--- config.mk ---
export PLATFORM = asap7
export DESIGN_NAME = sprite_renderer
export DESIGN_NICKNAME = d
export VERILOG_FILES = /design/src/rtl/sprite_renderer.sv
export SDC_FILE = /design/constraint.sdc
export NUM_CORES = 2
export LEC_CHECK = 0
export ABC_AREA = 1
export BUFFER_PORTS_ARGS = -buffer_cell BUFx2_ASAP7_75t_R
export CAP_MARGIN = 20
export CORE_MARGIN = 1
export CORE_UTILIZATION = 40
export CORNER = BC
export CTS_CLUSTER_DIAMETER = 40
export DETAILED_ROUTE_END_ITERATION = 10
export PLACE_DENSITY = 0.66
export SLEW_MARGIN = 15
export SYNTH_ARGS = -nofsm -noshare
export SYNTH_HDL_FRONTEND = slang
export SYNTH_SLANG_ARGS = --single-unit
--- constraint.sdc ---
# times in ps, capacitances in fF
create_clock -name clk -period 900 [get_ports clk]
set_clock_uncertainty 10 [all_clocks]
set_input_delay 45 -clock clk [delete_from_list [all_inputs] [get_ports clk]]
set_output_delay 45 -clock clk [all_outputs]
set_load 1 [all_outputs]
--- src/rtl/sprite_renderer.sv ---
// Pipelined sprite pixel generator: raster coordinate in, sprite texel colour or background out,
// two clocks later. Loadable 2-bit bitmap with animation frames, 4-entry palette, mirror and hit flash.
module sprite_renderer #(
   parameter int          SPR_W       = 16,
   parameter int          SPR_H       = 20,
   parameter int          SCALE       = 6,
   parameter int          FRAMES      = 2,
   parameter int          FRAME_HOLD  = 15,
   parameter int          FLASH_LEN   = 32,
   parameter logic [23:0] BG_COLOR    = 24'hFFFFFF,
   parameter logic [23:0] FLASH_COLOR = 24'hFF0000,
   localparam int         ADDR_W      = $clog2(FRAMES*SPR_W*SPR_H),
   localparam int         FW          = (FRAMES > 1) ? $clog2(FRAMES) : 1
) (
   input  logic              clk,
   input  logic              rst,
   input  logic [9:0]        x,
   input  logic [8:0]        y,
   input  logic [9:0]        x0,
   input  logic [8:0]        y0,
   input  logic              chosen,
   input  logic              hflip,
   input  logic              anim_en,
   input  logic              vsync_tick,
   input  logic              flash_start,
   input  logic              bm_we,
   input  logic [ADDR_W-1:0] bm_addr,
   input  logic [1:0]        bm_data,
   input  logic              pal_we,
   input  logic [1:0]        pal_idx,
   input  logic [23:0]       pal_data,
   output logic [7:0]        r,
   output logic [7:0]        g,
   output logic [7:0]        b,
   output logic              opaque,
   output logic [FW-1:0]     frame_idx
);

   localparam int DEPTH = FRAMES*SPR_W*SPR_H;
   localparam int HW    = (FRAME_HOLD > 1) ? $clog2(FRAME_HOLD) : 1;
   localparam int CW    = ($clog2(FLASH_LEN+1) > 3) ? $clog2(FLASH_LEN+1) : 3;

   logic [1:0]        bitmap [DEPTH];
   logic [23:0]       pal [4];
   logic [HW-1:0]     hold_cnt;
   logic [CW-1:0]     flash_cnt;
   logic              flash_on;

   logic [10:0]       xe, xlo, xhi;
   logic [9:0]        ye, ylo, yhi;
   logic              in_box;
   logic [9:0]        dx, tx_raw, tx;
   logic [8:0]        dy, ty;
   logic [ADDR_W-1:0] rd_addr;

   // v1 qualifies idx1: the texel read this cycle belongs to an enabled sprite box.
   // The pipeline has no back-pressure; every stage advances on every clock.
   logic              v1;
   logic [1:0]        idx1;

   always_comb begin
      xe     = {1'b0, x};
      xlo    = {1'b0, x0};
      xhi    = xlo + 11'(SPR_W*SCALE);
      ye     = {1'b0, y};
      ylo    = {1'b0, y0};
      yhi    = ylo + 10'(SPR_H*SCALE);
      in_box = (xe > xlo) && (xe <= xhi) && (ye > ylo) && (ye <= yhi);
      dx     = x - x0 - 10'd1;
      dy     = y - y0 - 9'd1;
      tx_raw = dx / 10'(SCALE);
      ty     = dy / 9'(SCALE);
      tx     = hflip ? (10'(SPR_W-1) - tx_raw) : tx_raw;
      rd_addr = '0;
      // Outside the box the divided offsets are meaningless, so park the read on address 0.
      if (in_box)
         rd_addr = ADDR_W'(32'(frame_idx)*SPR_W*SPR_H + 32'(ty)*SPR_W + 32'(tx));
   end

   assign flash_on = (flash_cnt != '0) & flash_cnt[2];

   // Bitmap RAM: read-before-write, so a same-address write is seen one read later.
   always_ff @(posedge clk) begin
      if (bm_we && (32'(bm_addr) < DEPTH))
         bitmap[bm_addr] <= bm_data;
      idx1 <= bitmap[rd_addr];
   end

   always_ff @(posedge clk) begin
      if (!rst) begin
         {r, g, b} <= BG_COLOR;
         opaque    <= 1'b0;
         frame_idx <= '0;
         hold_cnt  <= '0;
         flash_cnt <= '0;
         v1        <= 1'b0;
         pal[0]    <= BG_COLOR;
         pal[1]    <= 24'h0F0F0F;
         pal[2]    <= 24'h404040;
         pal[3]    <= 24'h006600;
      end else begin
         v1 <= in_box & chosen;

         if (pal_we)
            pal[pal_idx] <= pal_data;

         if (vsync_tick && anim_en) begin
            if (hold_cnt == HW'(FRAME_HOLD-1)) begin
               hold_cnt  <= '0;
               frame_idx <= (frame_idx == FW'(FRAMES-1)) ? '0 : frame_idx + 1'b1;
            end else begin
               hold_cnt <= hold_cnt + 1'b1;
            end
         end

         if (flash_start)
            flash_cnt <= CW'(FLASH_LEN);
         else if (vsync_tick && (flash_cnt != '0))
            flash_cnt <= flash_cnt - 1'b1;

         if (!v1 || (idx1 == 2'd0)) begin
            {r, g, b} <= BG_COLOR;
            opaque    <= 1'b0;
         end else begin
            {r, g, b} <= flash_on ? FLASH_COLOR : pal[idx1];
            opaque    <= 1'b1;
         end
      end
   end

endmodule

==> flow_summary.json <==
{
  "status": "complete, no violations",
  "postRouteAntennaNets": 0,
  "ys_types": 42,
  "nNetsFinal": 8652,
  "track_usage_pct": 11.1,
  "wl_per_cell_um": 3.03,
  "max_stage_delay_ps": 59,
  "setup_tns_ps": 0,
  "crit_path_frequent_cell": "OAI21x1",
  "cts_resized": 0,
  "p_leak_nw": 805,
  "hold_violations": 0,
  "drt_iter0_markers": 1381,
  "cts_max_path_buffers": 3,
  "clock.fmax_mhz": 1430,
  "dpl_cell_area_sq_mm": 0.00108,
  "finalMaxSlewViolations": 0,
  "numClockSinks": 1415,
  "coreArea_sq_mm": 0.00269,
  "avgSynthCellArea_sq_um": 0.125,
  "synth_area_sq_mm": 0.00108,
  "async_flop_share_pct": 0,
  "io_buffer_count": 110,
  "grt_pass1_vias": 67700,
  "fin_crit_sh_pct": 77.8,
  "setup_viol": 0,
  "cts_tree": "done",
  "grt_overflow_total": 0,
  "numCtsBuffers": 76,
  "num_vias": 76200,
  "hp-class": "primary input to flip-flop",
  "end_kind": "flip-flop",
  "crit_slowest_cell": "INVx5",
  "io_pins": 111,
  "drive_gt1_share_pct": 24.5,
  "critPathKind": "primary input to flip-flop",
  "rows": 192,
  "period_minus_slack_ps": 700,
  "start_util_pct": 40.1,
  "cp.arrival_ps": 759,
  "synth-seq-cells": 1415,
  "final_area_sq_mm": 0.00113,
  "die_y_um": 54.0,
  "tightest_slew_ps": 291,
  "firstDrtPassIters": 4,
  "synthFlopType": "DFFHQNx1",
  "crit_start": "x[0]",
  "rr_startpoint": "frame_idx",
  "startpoint_type": "primary input",
  "finalWirelength_mm": 27.8,
  "postSynthCellCount": 8633,
  "rsz0062_at_grt": "no",
  "gp_congestion": 0.566,
  "worstPathRequired_ps": 959,
  "syn_nets": 8725,
  "hpwl_mm": 16.5,
  "min-delay-start": "flash_start",
  "maxCapViolations": 0,
  "yosys_warnings": 1,
  "power_density_mw_per_mm2": 5790,
  "vias_per_cell": 8.28,
  "clk_latency_ps": 83,
  "htreeDepth": 3,
  "max-slew-margin-rel_pct": 8.95,
  "fp.dieArea_sq_mm": 0.00291,
  "grt_pass1_wl_mm": 40.5,
  "cts_root_buf": "BUFx16f",
  "grt_max_degree": 133,
  "die_w_um": 54.0,
  "num_antenna_cells": 0,
  "vdd_drop_max_v": 0.00321,
  "clk_pin_slew_ps": 16,
  "path_max_fanout": 50,
  "synth_seq_area_share_pct": 38.2,
  "route.detailed.drc": 0,
  "area.growth.synth_to_final_pct": 4.91
}
worst paths after layout:
kind | to | slack, ps | cells after the start
setup / recovery | idx1[1] | 200 | 37
hold / removal | flash_cnt[3] | 20 | 6
setup reg to reg | idx1[0] | 499 | 11
hold reg to reg | pal[2][18] | 24 | 1
cells in the final DEF (no fill, tap or decap), types with 117 or more instances in the layout:
master	n
AO21x1	881
OAI21x1	477
NAND2x1	2080
DFFHQNx1	1415
OA21x2	1245
AND3x1	152
NOR2x1	548
INVx1	378
AOI21x1	394
BUFx3	117
BUFx2	295
AND2x2	178
metrics by stage:
stage	hold WS (ps)	total power [mW]	worst slack [ps]	cells	util (%)
floorplan	22.3	3.97	232	8633	-
global placement	23.0	4.33	146	8880	40.0
detailed placement	23.7	4.33	145	8882	40.0
CTS	0.331	6.56	245	9193	42.1
global route	13.9	6.70	176	9196	42.1
finish	20.1	6.57	200	9196	42.1
registers in the layout, indices dropped and copies added (netlist names):
| name | cells |
|---|---|
| pal | 96 |
| v1 | 1 |
| opaque | 1 |
| frame_idx | 1 |
| flash_cnt | 6 |
| b | 8 |
| bitmap | 1280 |
| r | 8 |
| hold_cnt | 4 |
| g | 8 |
| idx1 | 2 |
power by group:
part	internal, mW	switching (mW)
registers	2.41	0.0227
logic	0.668	1.19
clock network	1.38	0.905
total	4.46	2.11
logic make-up after synthesis:
group	Yosys count	synth area share [%]
adders and majority gates	11	0.181
xor gates and xnor gates	46	0.685
buffers and inverters	996	5.93
AOI/OAI and AO/OA	3142	30.3
DFF	1415	38.2
and+or+nand+nor	3023	24.8
layout make-up:
type / count / area [sq um]
clock inverter: 18 / 2.65
clock buffer: 118 / 41.4
fill: 12600 / 1560
timing repair buffer: 449 / 38.6
tap: 578 / 16.9
sequential: 1415 / 413
multi-input combinational: 6222 / 605
inverter: 396 / 17.7
what timing repair did:
action                    in CTS  in global routing
hold endpoints to repair     177                  0
setup buffers                  0                  0
hold buffers                 175                  0
worst max-delay path: cells and delay by family:
family	cells	cell delay [ps]
AND/OR/NAND/NOR	16	247
buffers and inverters	7	165
AO/OA/AOI/OAI	12	170
adder cells (fa/ha/maj)	1	30
XOR/XNOR	1	31
Yosys cell counts, types with 14 or more instances:
master    instances  area, sq um
AOI22x1          38         5.54
AO32x1           18         2.10
AO22x1           21         2.76
AND3x1          152         13.3
BUFx2           467         34.0
DFFHQNx1       1415          413
OAI22x1          19         2.77
BUFx3           106         9.27
NAND3x1          19         3.05
AOI211x1         21         3.67
XOR2x2           33         5.29
NAND2x1        2080          182
OA21x2         1245          127
NOR2x1          549         48.0
INVx1           382         16.7
AOI21x1         394         46.0
INVx2            14        0.816
OAI21x1         477         55.6
AO21x1          881         77.1
AND2x2          179         15.7
layer usage:
layer | wire [um] | GRT usage, % | up-vias
M1 | - | - | 28300
M2 | 10800 | 26.7 | 43400
M3 | 14100 | 23.8 | 4152
M4 | 2480 | 1.75 | 316
M5 | 486 | 1.41 | 2
M6 | 3 | 0 | 0
M7 | 0 | 0 | -
Note: power is estimated with default switching activity, not from simulation.
